`src/rtl/axi4_lite_pkg.sv`:
```
// Shared constants for the AXI4-Lite slave front end: response codes and
// FSM state encodings.
package axi4_lite_pkg;

  localparam logic [1:0] RESP_OKAY   = 2'b00;
  localparam logic [1:0] RESP_SLVERR = 2'b10;

  localparam logic [1:0] W_IDLE = 2'd0;
  localparam logic [1:0] W_EXEC = 2'd1;
  localparam logic [1:0] W_RESP = 2'd2;

  localparam logic [1:0] R_IDLE = 2'd0;
  localparam logic [1:0] R_EXEC = 2'd1;
  localparam logic [1:0] R_RESP = 2'd2;

endpackage

```
`src/rtl/axi4_lite_ack_timer.sv`:
```
// Ack wait counter: cleared outside EXEC, counts EXEC cycles, flags the last
// cycle in which an ack is still accepted.
module axi4_lite_ack_timer #(
  parameter int ACK_TIMEOUT = 15
) (
  input  logic clk,
  input  logic rst,
  input  logic clr,
  input  logic en,
  output logic expired
);

  localparam int CNT_W = $clog2(ACK_TIMEOUT + 1);

  logic [CNT_W-1:0] cnt;

  always_ff @(posedge clk or posedge rst) begin
    if (rst) begin
      cnt <= '0;
    end else if (clr) begin
      cnt <= '0;
    end else if (en) begin
      cnt <= cnt + 1'b1;
    end
  end

  // Count reaches ACK_TIMEOUT at the end of this cycle unless ack arrives.
  assign expired = en && (cnt == CNT_W'(ACK_TIMEOUT - 1));

endmodule

```
`src/rtl/axi4_lite_slave_if.sv`:
```
// AXI4-Lite slave front end translating AXI transactions into the simple
// register-bank addr/en/data/strb/ack handshake.
//
// state  | meaning
// W_IDLE | collecting AW and W (either order)
// W_EXEC | wr_en held, waiting for wr_ack or timeout
// W_RESP | bvalid held until bready
// R_IDLE | arready high, waiting for AR
// R_EXEC | rd_en held, waiting for rd_ack or timeout
// R_RESP | rvalid held until rready
module axi4_lite_slave_if
  import axi4_lite_pkg::*;
#(
  parameter int ADDR_BITS   = 8,
  parameter int DATA_BITS   = 32,
  parameter int NUM_REGS    = 16,
  parameter int ACK_TIMEOUT = 15,
  localparam int STRB_BITS  = DATA_BITS / 8,
  localparam int REG_BITS   = $clog2(NUM_REGS)
) (
  input  logic                 clk,
  input  logic                 rst,
  input  logic [ADDR_BITS-1:0] s_axi_awaddr,
  input  logic                 s_axi_awvalid,
  output logic                 s_axi_awready,
  input  logic [DATA_BITS-1:0] s_axi_wdata,
  input  logic [STRB_BITS-1:0] s_axi_wstrb,
  input  logic                 s_axi_wvalid,
  output logic                 s_axi_wready,
  output logic [1:0]           s_axi_bresp,
  output logic                 s_axi_bvalid,
  input  logic                 s_axi_bready,
  input  logic [ADDR_BITS-1:0] s_axi_araddr,
  input  logic                 s_axi_arvalid,
  output logic                 s_axi_arready,
  output logic [DATA_BITS-1:0] s_axi_rdata,
  output logic [1:0]           s_axi_rresp,
  output logic                 s_axi_rvalid,
  input  logic                 s_axi_rready,
  output logic [REG_BITS-1:0]  wr_addr,
  output logic                 wr_en,
  output logic [DATA_BITS-1:0] wr_data,
  output logic [STRB_BITS-1:0] wr_strb,
  input  logic                 wr_ack,
  output logic [REG_BITS-1:0]  rd_addr,
  output logic                 rd_en,
  input  logic [DATA_BITS-1:0] rd_data,
  input  logic                 rd_ack
);

  localparam int LSB   = $clog2(STRB_BITS);
  localparam int IDX_W = ADDR_BITS - LSB;
  localparam logic [IDX_W:0] NUM_REGS_X = (IDX_W + 1)'(NUM_REGS);

  function automatic logic idx_ok(input logic [IDX_W-1:0] idx);
    return {1'b0, idx} < NUM_REGS_X;
  endfunction

  logic                 run;
  logic [1:0]           w_state, r_state;
  logic                 aw_held, w_held, aw_ok;
  logic [REG_BITS-1:0]  w_idx, r_idx;
  logic [DATA_BITS-1:0] w_data_q, rdata_q;
  logic [STRB_BITS-1:0] w_strb_q;
  logic [1:0]           bresp_q, rresp_q;
  logic                 w_expired, r_expired;

  logic [IDX_W-1:0] aw_idx, ar_idx;
  logic             aw_hs, w_hs, ar_hs, w_both, w_ok_next;
  logic             unused_addr_lsbs;

  assign aw_idx    = s_axi_awaddr[ADDR_BITS-1:LSB];
  assign ar_idx    = s_axi_araddr[ADDR_BITS-1:LSB];
  assign aw_hs     = s_axi_awvalid & s_axi_awready;
  assign w_hs      = s_axi_wvalid & s_axi_wready;
  assign ar_hs     = s_axi_arvalid & s_axi_arready;
  assign w_both    = (aw_held | aw_hs) & (w_held | w_hs);
  assign w_ok_next = aw_hs ? idx_ok(aw_idx) : aw_ok;
  assign unused_addr_lsbs = ^{s_axi_awaddr[LSB-1:0], s_axi_araddr[LSB-1:0]};

  // Keeps the ready outputs low while rst is asserted and for the first edge after.
  always_ff @(posedge clk or posedge rst) begin
    if (rst) run <= 1'b0;
    else     run <= 1'b1;
  end

  always_ff @(posedge clk or posedge rst) begin
    if (rst) begin
      w_state  <= W_IDLE;
      aw_held  <= 1'b0;
      w_held   <= 1'b0;
      aw_ok    <= 1'b0;
      w_idx    <= '0;
      w_data_q <= '0;
      w_strb_q <= '0;
      bresp_q  <= RESP_OKAY;
    end else begin
      case (w_state)
        W_IDLE: begin
          if (aw_hs) begin
            aw_held <= 1'b1;
            aw_ok   <= idx_ok(aw_idx);
            w_idx   <= aw_idx[REG_BITS-1:0];
          end
          if (w_hs) begin
            w_held   <= 1'b1;
            w_data_q <= s_axi_wdata;
            w_strb_q <= s_axi_wstrb;
          end
          if (w_both) begin
            if (w_ok_next) begin
              w_state <= W_EXEC;
            end else begin
              bresp_q <= RESP_SLVERR;
              w_state <= W_RESP;
            end
          end
        end
        W_EXEC: begin
          if (wr_ack) begin
            bresp_q <= RESP_OKAY;
            w_state <= W_RESP;
          end else if (w_expired) begin
            bresp_q <= RESP_SLVERR;
            w_state <= W_RESP;
          end
        end
        W_RESP: begin
          if (s_axi_bready) begin
            aw_held <= 1'b0;
            w_held  <= 1'b0;
            w_state <= W_IDLE;
          end
        end
        default: begin
          aw_held <= 1'b0;
          w_held  <= 1'b0;
          w_state <= W_IDLE;
        end
      endcase
    end
  end

  always_ff @(posedge clk or posedge rst) begin
    if (rst) begin
      r_state <= R_IDLE;
      r_idx   <= '0;
      rdata_q <= '0;
      rresp_q <= RESP_OKAY;
    end else begin
      case (r_state)
        R_IDLE: begin
          if (ar_hs) begin
            r_idx <= ar_idx[REG_BITS-1:0];
            if (idx_ok(ar_idx)) begin
              r_state <= R_EXEC;
            end else begin
              rdata_q <= '0;
              rresp_q <= RESP_SLVERR;
              r_state <= R_RESP;
            end
          end
        end
        R_EXEC: begin
          if (rd_ack) begin
            rdata_q <= rd_data;
            rresp_q <= RESP_OKAY;
            r_state <= R_RESP;
          end else if (r_expired) begin
            rdata_q <= '0;
            rresp_q <= RESP_SLVERR;
            r_state <= R_RESP;
          end
        end
        R_RESP: begin
          if (s_axi_rready) r_state <= R_IDLE;
        end
        default: r_state <= R_IDLE;
      endcase
    end
  end

  axi4_lite_ack_timer #(.ACK_TIMEOUT(ACK_TIMEOUT)) u_wr_timer (
    .clk     (clk),
    .rst     (rst),
    .clr     (w_state != W_EXEC),
    .en      (w_state == W_EXEC),
    .expired (w_expired)
  );

  axi4_lite_ack_timer #(.ACK_TIMEOUT(ACK_TIMEOUT)) u_rd_timer (
    .clk     (clk),
    .rst     (rst),
    .clr     (r_state != R_EXEC),
    .en      (r_state == R_EXEC),
    .expired (r_expired)
  );

  assign s_axi_awready = run && (w_state == W_IDLE) && !aw_held;
  assign s_axi_wready  = run && (w_state == W_IDLE) && !w_held;
  assign s_axi_bvalid  = (w_state == W_RESP);
  assign s_axi_bresp   = bresp_q;
  assign s_axi_arready = run && (r_state == R_IDLE);
  assign s_axi_rvalid  = (r_state == R_RESP);
  assign s_axi_rdata   = rdata_q;
  assign s_axi_rresp   = rresp_q;

  assign wr_en   = (w_state == W_EXEC);
  assign wr_addr = w_idx;
  assign wr_data = w_data_q;
  assign wr_strb = w_strb_q;
  assign rd_en   = (r_state == R_EXEC);
  assign rd_addr = r_idx;

endmodule

```
`config.mk`:
```
export PLATFORM = ihp-sg13g2
export DESIGN_NAME = axi4_lite_slave_if
export DESIGN_NICKNAME = d
export VERILOG_FILES = /design/src/rtl/axi4_lite_pkg.sv /design/src/rtl/axi4_lite_ack_timer.sv /design/src/rtl/axi4_lite_slave_if.sv
export SDC_FILE = /design/constraint.sdc
export NUM_CORES = 1
export LEC_CHECK = 0
export BUFFER_PORTS_ARGS = -buffer_cell sg13g2_buf_1
export CAP_MARGIN = 20
export CELL_PAD_IN_SITES_DETAIL_PLACEMENT = 0
export CELL_PAD_IN_SITES_GLOBAL_PLACEMENT = 1
export CORE_MARGIN = 30
export CORE_UTILIZATION = 43
export DETAILED_ROUTE_END_ITERATION = 8
export PLACE_DENSITY_LB_ADDON = 0.1
export SLEW_MARGIN = 5
export SYNTH_ARGS = -nofsm -noshare
export SYNTH_HDL_FRONTEND = slang
export SYNTH_SLANG_ARGS = --single-unit
```
`constraint.sdc`:
```
create_clock -name clk -period 3.8 [get_ports clk]
set_input_delay 0.76 -clock clk [delete_from_list [all_inputs] [get_ports clk]]
set_output_delay 0.76 -clock clk [all_outputs]
set_load 0.005 [all_outputs]
```
==> results of run 1 <==
kinds of logic (layout without fill, tap and decap cells):
family,Yosys count,after routing,synth area share
compound gates,82,82,0.126
xor+xnor,4,4,0.00737
buf+inv,76,287,0.0829
flops,94,94,0.584
mux,46,46,0.106
other cells,2,3,0.00184
simple gates,80,80,0.0918
layout make-up:
type / count / area [um^2] / area share
Clock buffer: 17 / 392 / 0.0412
Clock inverter: 2 / 10.9 / 0.00115
Inverter: 45 / 247 / 0.0260
Multi-Input combinational cell: 212 / 2610 / 0.275
Sequential cell: 94 / 4600 / 0.484
Tie cell: 3 / 21.8 / 0.00229
Timing Repair Buffer: 223 / 1620 / 0.170
where the power goes:
| group | switching, uW | internal [uW] |
|---|---|---|
| clock | 240 | 319 |
| combinational | 374 | 427 |
| sequential | 173 | 1920 |
registers in the layout, indices dropped and copies added (netlist names), 2 cells and up:
register,flops
r_state,2
rd_addr,4
s_axi_rdata,32
u_rd_timer.cnt,4
u_wr_timer.cnt,4
w_state,2
wr_addr,4
wr_data,32
wr_strb,4
worst max-delay path, delay by kind of cell, from the launching register on:
family / cells / cell delay [ns]
buffers and inverters: 3 / 0.39
DFF: 1 / 0.26
and+or+nand+nor: 1 / 0.20
cells in the mapped netlist:
library cell	instances	share of area
inv_1	44	0.030
or2_1	3	0.0035
mux2_2	1	0.0025
a21oi_1	8	0.0092
buf_2	6	0.0069
nand2_2	1	0.0014
nor2_1	12	0.011
nor3_1	2	0.0023
dfrbpq_1	94	0.58
a22oi_1	33	0.045
nand3b_1	1	0.0016
tiehi	1	0.00092
buf_4	1	0.0018
nand2_1	12	0.011
nor4_2	2	0.0055
a21o_1	1	0.0016
buf_1	18	0.017
buf_8	3	0.0090
buf_16	3	0.017
mux2_1	45	0.10
nor4_1	1	0.0014
a221oi_1	34	0.063
xor2_1	4	0.0074
nand2b_1	37	0.043
nor3_2	1	0.0021
nor2_2	1	0.0014
inv_2	1	0.00092
nand3_1	3	0.0035
tielo	1	0.00092
o21ai_1	6	0.0069
nor2b_1	3	0.0035
and2_1	1	0.0012
final timing paths:
path | from | endpoint | depth (start not counted)
setup reg to reg | r_state[0]$_DFFE_PP0P_ | s_axi_rdata[14]$_DFFE_PP0P_ | 7
hold / removal | s_axi_bresp[1]$_DFFE_PP0P_ | s_axi_bresp[1]$_DFFE_PP0P_ | 2
hold reg to reg | s_axi_bresp[1]$_DFFE_PP0P_ | s_axi_bresp[1]$_DFFE_PP0P_ | 2
min in group asynchronous | rst | wr_strb[2]$_DFFE_PP0P_ | 2
setup / recovery | r_state[0]$_DFFE_PP0P_ | rd_en | 4
max in group asynchronous | rst | rd_addr[3]$_DFFE_PP0P_ | 6
through the flow:
stage                     hold slack (ns)  total power [uW]  cell area, um^2  cells  setup WS [ns]
after floorplan                     0.270              2560             7890    385           1.21
after global placement              0.288              2930             9100    577           1.76
after detailed placement            0.304              2940             9100    577           1.75
after CTS                           0.315              3520             9510    596           1.85
after global routing                0.328              3670             9510    596           1.75
final                               0.308              3460             9510    596           1.87
layer usage:
layer | global-route usage | routed length [um] | vias to the layer above
Metal1 | - | - | 1842
Metal2 | 0.164 | 10400 | 1510
Metal3 | 0.102 | 8120 | 20
Metal4 | 0 | 120 | 0
Metal5 | 0 | 0 | -
==> reports/qor.yml, run 1 <==
outcome: "finished with violations"
violations: "max-fanout violations"
syn-cell-area_um2: 7880
cellPowerDensity_nw_per_um2: 364
path_cells: "buf_1 -> nand2b_1 -> inv_1 -> buf_1"
finalHoldViolations: 0
synth_seq_cells: 94
clk_pin_slew_ns: 0.03
synth_cell_types: 32
clock_latency_ns: 0.33
arrival_ns: 1.17
worstMarginPinSlew_ns: 0.246
die_area_um2: 38200
cts_tree: "built"
syn_avg_cell_area_um2: 20.5
place.gp.congestion: 0.558
drv_fanout: 1
taps: 0
slowest_stage: "dfrbpq_1"
leakage_uw: 0.566
fin_nets: 689
startpoint_type: "flip-flop"
finalMaxSlewViolations: 0
final_cell_mix: "buf_1 (223), dfrbpq_1 (94), inv_1 (46), mux2_1 (45), nand2b_1 (37)"
cts_repair_resize_count: 0
fp.dieH_um: 195
drt_iter0_drc: 174
drt_wl_total_mm: 18.6
syn_inst: 384
critical_path_class: "reg -> out"
antenna_found_initial: 0
crit_fanout: 8
required_ns: 3.04
drive_gt1_frac: 0.0403
cts_sinks: 94
final_util: 0.533
drc: 0
wire_per_inst_um: 31.2
rrSetupSlack_ns: 2.23
overflow: 0
firstDrtPassIters: 4
fin_worst_skew_ns: 0.00515
max_freq_mhz: 518
finalSetupTns_ns: 0
cts-root-buf: "buf_4"
row_count: 35
dp_hpwl_mm: 15.5
post_drt_via_cell_ratio: 5.66
critPathMaxStageDelay_ns: 0.26
crit_top_cell: "buf_1"
cts_setup_buffers: 0
layout_min_cycle_time_ns: 1.93
cts_max_path_buffers: 2
ys_seq_area_frac: 0.584
fp.dieW_um: 195
grt_pass1_wl_mm: 27.6
track_usage: 0.0650
grt_max_degree: 17
finalSetupViolations: 0
ir_worst_vdd_mv: 4.54
initial_utilization: 0.442
min-delay-path-class: "reg -> reg"
portBuffers: 173
timing.slew.headroom: 0.902
rsz0062_at_grt: "no"
yosys_warnings: 1
cap_violations: 0
htreeDepth: 4
ctsHoldBuffers: 0
final_common_cell: "buf_1"
diodes: 0
vias: 3372
syn_to_final_growth_pct: 20.6
nFillCells: 1029
first_global_vias: 3763
cts_buffers: 17
drtAntennaViolNets: 0
period_share: 0.508
core_area_um2: 17800
endpoint_kind: "output pin"
ios: 180
(Power assumes the default switching activity.)
==> run 2, diff against run 1 <==
- CORE_UTILIZATION: 43 -> 36
- clock period: 3.8 -> 1.7 ns (I/O delays scaled with it)
==> run 2 against run 1 <==
The flow still finishes with violations (max-fanout violations). Clock power grew to 3.7 times the previous value. Critical path depth unchanged. Final area rose by 3.9%. Global-route usage is 0.45 points lower. Utilization decreased by 7.8 points. Non-clock buffer count did not move. Sequential power increased by 120%. Clock-buffer cell count did not move. Power increased by 150%. Register-to-register slack got worse by 1.8 ns. First-iteration DRC count shrank 34%. Flip-flop and latch count did not move. Critical endpoint is now wr_en.
==> reports/qor.yml, run 2 (same netlist as run 1, synthesis figures left out) <==
fp.dieW_um: 208  # +6.4%
cap_violations: 0  # unchanged
place_area_um2: 9120  # +0.14%
htreeDepth: 4  # unchanged
clock_latency_ns: 0.29  # -0.04 ns
grt_pass1_wl_mm: 28.4  # +3.0%
grt_max_degree: 17  # unchanged
wire_per_inst_um: 32.8  # +5.0%
wl_metal2_mm: 10.4  # +0.54%
worst_slack_ns: 0.343  # -1.53 ns
antenna_found_initial: 0  # unchanged
drv_fanout: 1  # unchanged
syn_to_final_growth_pct: 25.3
cts_setup_buffers: 0  # unchanged
place.gp.congestion: 0.548  # -1.8%
fp.dieH_um: 208  # +6.4%
diodes: 0  # unchanged
slowest_stage: "dfrbpq_1"
first_global_vias: 3858  # +2.5%
drc: 0  # unchanged
outcome: "finished with violations"
finalHoldViolations: 0  # unchanged
row_count: 39  # +11%
final_util: 0.455  # -0.0781
track_usage: 0.0605  # -0.00451
leakage_uw: 0.795  # +40%
ios: 180  # unchanged
cts_tree: "built"
crit_fanout: 7  # -1
worstMarginPinSlew_ns: 0.408  # +0.162 ns
finalSetupTns_ns: 0  # unchanged
path_cells: "buf_1 -> nand2_1 -> inv_1 -> buf_1"
final_cell_mix: "buf_1 (220), dfrbpq_1 (94), inv_1 (45), mux2_1 (45), nand2b_1 (37)"
clk_pin_slew_ns: 0.03  # about the same
core_area_um2: 21700  # +22%
critPathMaxStageDelay_ns: 0.22  # -0.04 ns
wl_metal4_um: 242  # +100%
hp-start: "wr_ack"
post_drt_via_cell_ratio: 5.72  # +1.2%
fin_nets: 689  # unchanged
crit_top_cell: "buf_1"
final_common_cell: "buf_1"
nFillCells: 1307  # +27%
drt_iter0_drc: 115  # -34%
critical_path_class: "reg -> out"
die_area_um2: 43300  # +13%
rsz0062_at_grt: "no"
fin_area_um2: 9880  # +3.9%
cellPowerDensity_nw_per_um2: 868  # +140%
portBuffers: 173  # unchanged
crit_start: "w_state[0]$_DFFE_PP0P_"
finalMaxSlewViolations: 0  # unchanged
overflow: 0  # unchanged
metal3_length_mm: 8.86  # +9.2%
max_freq_mhz: 737
finalSetupViolations: 0  # unchanged
required_ns: 1.36  # -1.68 ns
firstDrtPassIters: 4  # unchanged
ctsHoldBuffers: 0  # unchanged
seq_area_um2: 4600  # unchanged
fin_worst_skew_ns: 0.00425  # -0.000893 ns
arrival_ns: 1.02  # -0.15 ns
startpoint_type: "flip-flop"
cts_sinks: 94  # unchanged
drtAntennaViolNets: 0  # unchanged
layout_min_cycle_time_ns: 1.36
ir_worst_vdd_mv: 4.09  # -10%
dp_slack_ns: 0.326  # -1.42 ns
endpoint_kind: "output pin"
cts_repair_resize_count: 0  # unchanged
stdcell_count: 596  # unchanged
initial_utilization: 0.363  # -0.0789
cts-root-buf: "buf_8"
violations: "max-fanout violations"
timing.rr.start: "r_state[1]$_DFFE_PP0P_"
multi_input_area_um2: 2610  # unchanged
taps: 0  # unchanged
cts_buffers: 17  # unchanged
period_share: 0.798
min-delay-path-class: "in -> reg"
drt_wl_total_mm: 19.5  # +5.0%
vias: 3412  # +1.2%
timing.slew.headroom: 0.837  # -0.0646
drive_gt1_frac: 0.0470  # +0.00671
dp_cells: 577  # unchanged
cts_max_path_buffers: 2  # unchanged
dp_hpwl_mm: 16.2  # +4.5%
run 2: critical path, delay by kind of cell, from the launching register on:
family	cells	cell delay, ns
buffers and inverters	3	0.33
flip-flops	1	0.22
AND/OR/NAND/NOR	1	0.17
run 2: cell type report:
cell class / count / share of cell area
timing repair buffer: 223 / 0.165
clock buffer: 17 / 0.0759
clock inverter: 2 / 0.00110
multi-input combinational: 212 / 0.264
inverter: 45 / 0.0252
sequential: 94 / 0.466
tie: 3 / 0.00220
run 2: where the power goes:
part / internal (uW) / switching (uW) / total [uW]
Clock: 1410 / 669 / 2080
Combinational: 957 / 838 / 1790
Sequential: 4310 / 393 / 4700
Total: 6670 / 1900 / 8570
run 2: worst paths after layout:
| kind | endpoint | slack [ns] | cells after the start |
|---|---|---|---|
| max in group asynchronous | s_axi_rresp[1]$_DFFE_PP0P_ | 0.93 | 4 |
| min in group asynchronous | r_state[1]$_DFFE_PP0P_ | 0.32 | 2 |
| max reg2reg | s_axi_rdata[10]$_DFFE_PP0P_ | 0.41 | 6 |
| min reg2reg | u_rd_timer.cnt[0]$_DFF_PP0_ | 0.30 | 1 |
| min | s_axi_bresp[1]$_DFFE_PP0P_ | 0.21 | 2 |
| max | wr_en | 0.34 | 4 |
run 2: per-stage QoR:
stage | total power, uW | hold slack, ns
floorplan | 5720 | 0.270
global placement | 6560 | 0.285
detailed placement | 6590 | 0.290
CTS | 8700 | 0.181
global route | 9040 | 0.179
finish | 8570 | 0.205
run 2: routing by layer:
metal	vias up	part of all wire	global-route usage
Metal1	1841	-	-
Metal2	1533	0.53	0.145
Metal3	38	0.45	0.101
Metal4	0	0.012	0
Metal5	-	0	0
==> run 3, diff against run 2 <==
- CORE_UTILIZATION: 36 -> 40
- clock period: 1.7 -> 1.3 ns (I/O delays scaled with it)
==> run 3 against run 2 <==
The flow still finishes with violations (max-fanout violations). Routed wire length decreased by 0.21%. Clock-buffer cell count unchanged. Sequential power increased by 30%. First-iteration DRC count rose by 6.1%. Sequential share of layout area is 0.78 points lower. Worst hold slack lost 0.077 ns. Final area grew 1.7%. Clock power grew 29%. Clock skew barely moved. Global-route usage increased by 0.39 points. Via count increased by 0.38%. Critical path type unchanged. Largest power group unchanged. Highest routed layer unchanged.
==> reports/qor.yml, run 3 (same netlist as run 1, synthesis figures left out) <==
endpoint_kind: "output pin"
fin_total_pwr_uw: 11200  # +31%
critical_path_class: "reg -> out"
required_ns: 1.04  # -0.32 ns
rsz0062_at_grt: "no"
wl_metal4_um: 147  # -39%
syn_to_final_growth_pct: 27.4
wl_metal2_mm: 10.8  # +3.5%
ir_worst_vdd_mv: 8.00  # +96%
arrival_ns: 0.95  # -0.07 ns
drv_fanout: 1  # unchanged
startpoint_type: "flip-flop"
nFillCells: 1116  # -15%
diodes: 0  # unchanged
row_count: 37  # -5.1%
cts_buffers: 17  # unchanged
drtAntennaViolNets: 0  # unchanged
clock_latency_ns: 0.29  # about the same
grt_pass1_wl_mm: 27.9  # -1.9%
layout_min_cycle_time_ns: 1.21
post_drt_via_cell_ratio: 5.61  # -2.1%
final_cell_mix: "buf_1 (225), dfrbpq_1 (94), mux2_1 (45), inv_1 (44), nand2b_1 (37)"
ctsHoldBuffers: 0  # unchanged
track_usage: 0.0644  # +0.00390
drt_iter0_drc: 122  # +6.1%
fin_worst_skew_ns: 0.00413  # -0.000122 ns
leakage_uw: 0.655  # -18%
grt_max_degree: 17  # unchanged
overflow: 0  # unchanged
min-delay-path-class: "in -> reg"
drive_gt1_frac: 0.0671  # +0.0201
metal3_length_mm: 8.55  # -3.6%
cap_violations: 0  # unchanged
dp_slack_ns: 0.140  # -0.187 ns
timing.slew.headroom: 0.902  # +0.0651
drc: 0  # unchanged
finalSetupViolations: 0  # unchanged
fp.dieH_um: 200  # -3.6%
dp_hpwl_mm: 16.4  # +1.3%
crit_fanout: 7  # unchanged
ios: 180  # unchanged
first_global_vias: 3784  # -1.9%
antenna_found_initial: 0  # unchanged
wire_per_inst_um: 31.9  # -2.7%
fp.dieW_um: 200  # -3.6%
worstMarginPinSlew_ns: 0.245  # -0.163 ns
cts-root-buf: "buf_8"
seq_area_um2: 4600  # unchanged
cts_max_path_buffers: 2  # unchanged
initial_utilization: 0.404  # +0.0406
core_area_um2: 19500  # -10%
max_freq_mhz: 827
violations: "max-fanout violations"
outcome: "finished with violations"
die_area_um2: 40200  # -7.2%
taps: 0  # unchanged
fin_nets: 704  # +2.2%
firstDrtPassIters: 6  # +2
drt_wl_total_mm: 19.5  # -0.21%
htreeDepth: 4  # unchanged
vias: 3425  # +0.38%
portBuffers: 173  # unchanged
cts_setup_buffers: 0  # unchanged
multi_input_area_um2: 2630  # +0.56%
finalHoldViolations: 0  # unchanged
cts_sinks: 94  # unchanged
finalMaxSlewViolations: 0  # unchanged
finalSetupTns_ns: 0  # unchanged
clk_pin_slew_ns: 0.03  # about the same
cts_tree: "built"
period_share: 0.930
cellPowerDensity_nw_per_um2: 1120  # +29%
worst_slack_ns: 0.0907  # -0.253 ns
final_common_cell: "buf_1"
place.gp.congestion: 0.560  # +2.2%
[run 3: final timing paths]
path | start | endpoint | slack (ns) | cells after the start
hold reg to reg | u_wr_timer.cnt[0]$_DFF_PP0_ | u_wr_timer.cnt[0]$_DFF_PP0_ | 0.30 | 1
setup reg to reg | run$_DFF_PP0_ | wr_data[20]$_DFFE_PP0P_ | 0.13 | 5
min in group asynchronous | rst | wr_strb[2]$_DFFE_PP0P_ | 0.35 | 3
max in group asynchronous | rst | wr_data[4]$_DFFE_PP0P_ | 0.67 | 4
setup / recovery | r_state[0]$_DFFE_PP0P_ | s_axi_rvalid | 0.09 | 4
hold / removal | wr_ack | s_axi_bresp[1]$_DFFE_PP0P_ | 0.13 | 2
[run 3: what timing repair did]
action | in CTS | in global routing
resized for setup | 1 | 4
endpoints found under the setup margin | 1 | 3
cloned | 0 | 0
[run 3: worst max-delay path, stage by stage (launching register included)]
cell	delay, ns
dfrbpq_1	0.22
buf_1	0.17
buf_2	0.15
nor2b_1	0.05
buf_1	0.07
[run 3: cell type report]
type,instances,area share
Sequential cell,94,0.459
Timing Repair Buffer,238,0.177
Clock buffer,17,0.0746
Inverter,45,0.0249
Multi-Input combinational cell,212,0.261
Clock inverter,2,0.00108
Tie cell,3,0.00217
[run 3: report_power, final]
part | switching (uW) | internal, uW
clock | 846 | 1840
sequential | 484 | 5630
combinational | 1130 | 1280
[run 3: stage by stage]
stage          area, um^2  utilization  instances  hold slack [ns]
3_5_place_dp         9260        0.474        592            0.293
5_1_grt             10000        0.514        611            0.110
3_3_place_gp         9260        0.474        592            0.286
4_1_cts             10000        0.513        611            0.111
2_1_floorplan        7890            -        385            0.270
6_report            10000        0.514        611            0.128
[run 3: metal layers]
metal / global-route usage / up-vias / part of all wire
Metal1: - / 1880 / -
Metal2: 0.163 / 1519 / 0.55
Metal3: 0.101 / 26 / 0.44
Metal4: 0 / 0 / 0.0075
Metal5: 0 / - / 0
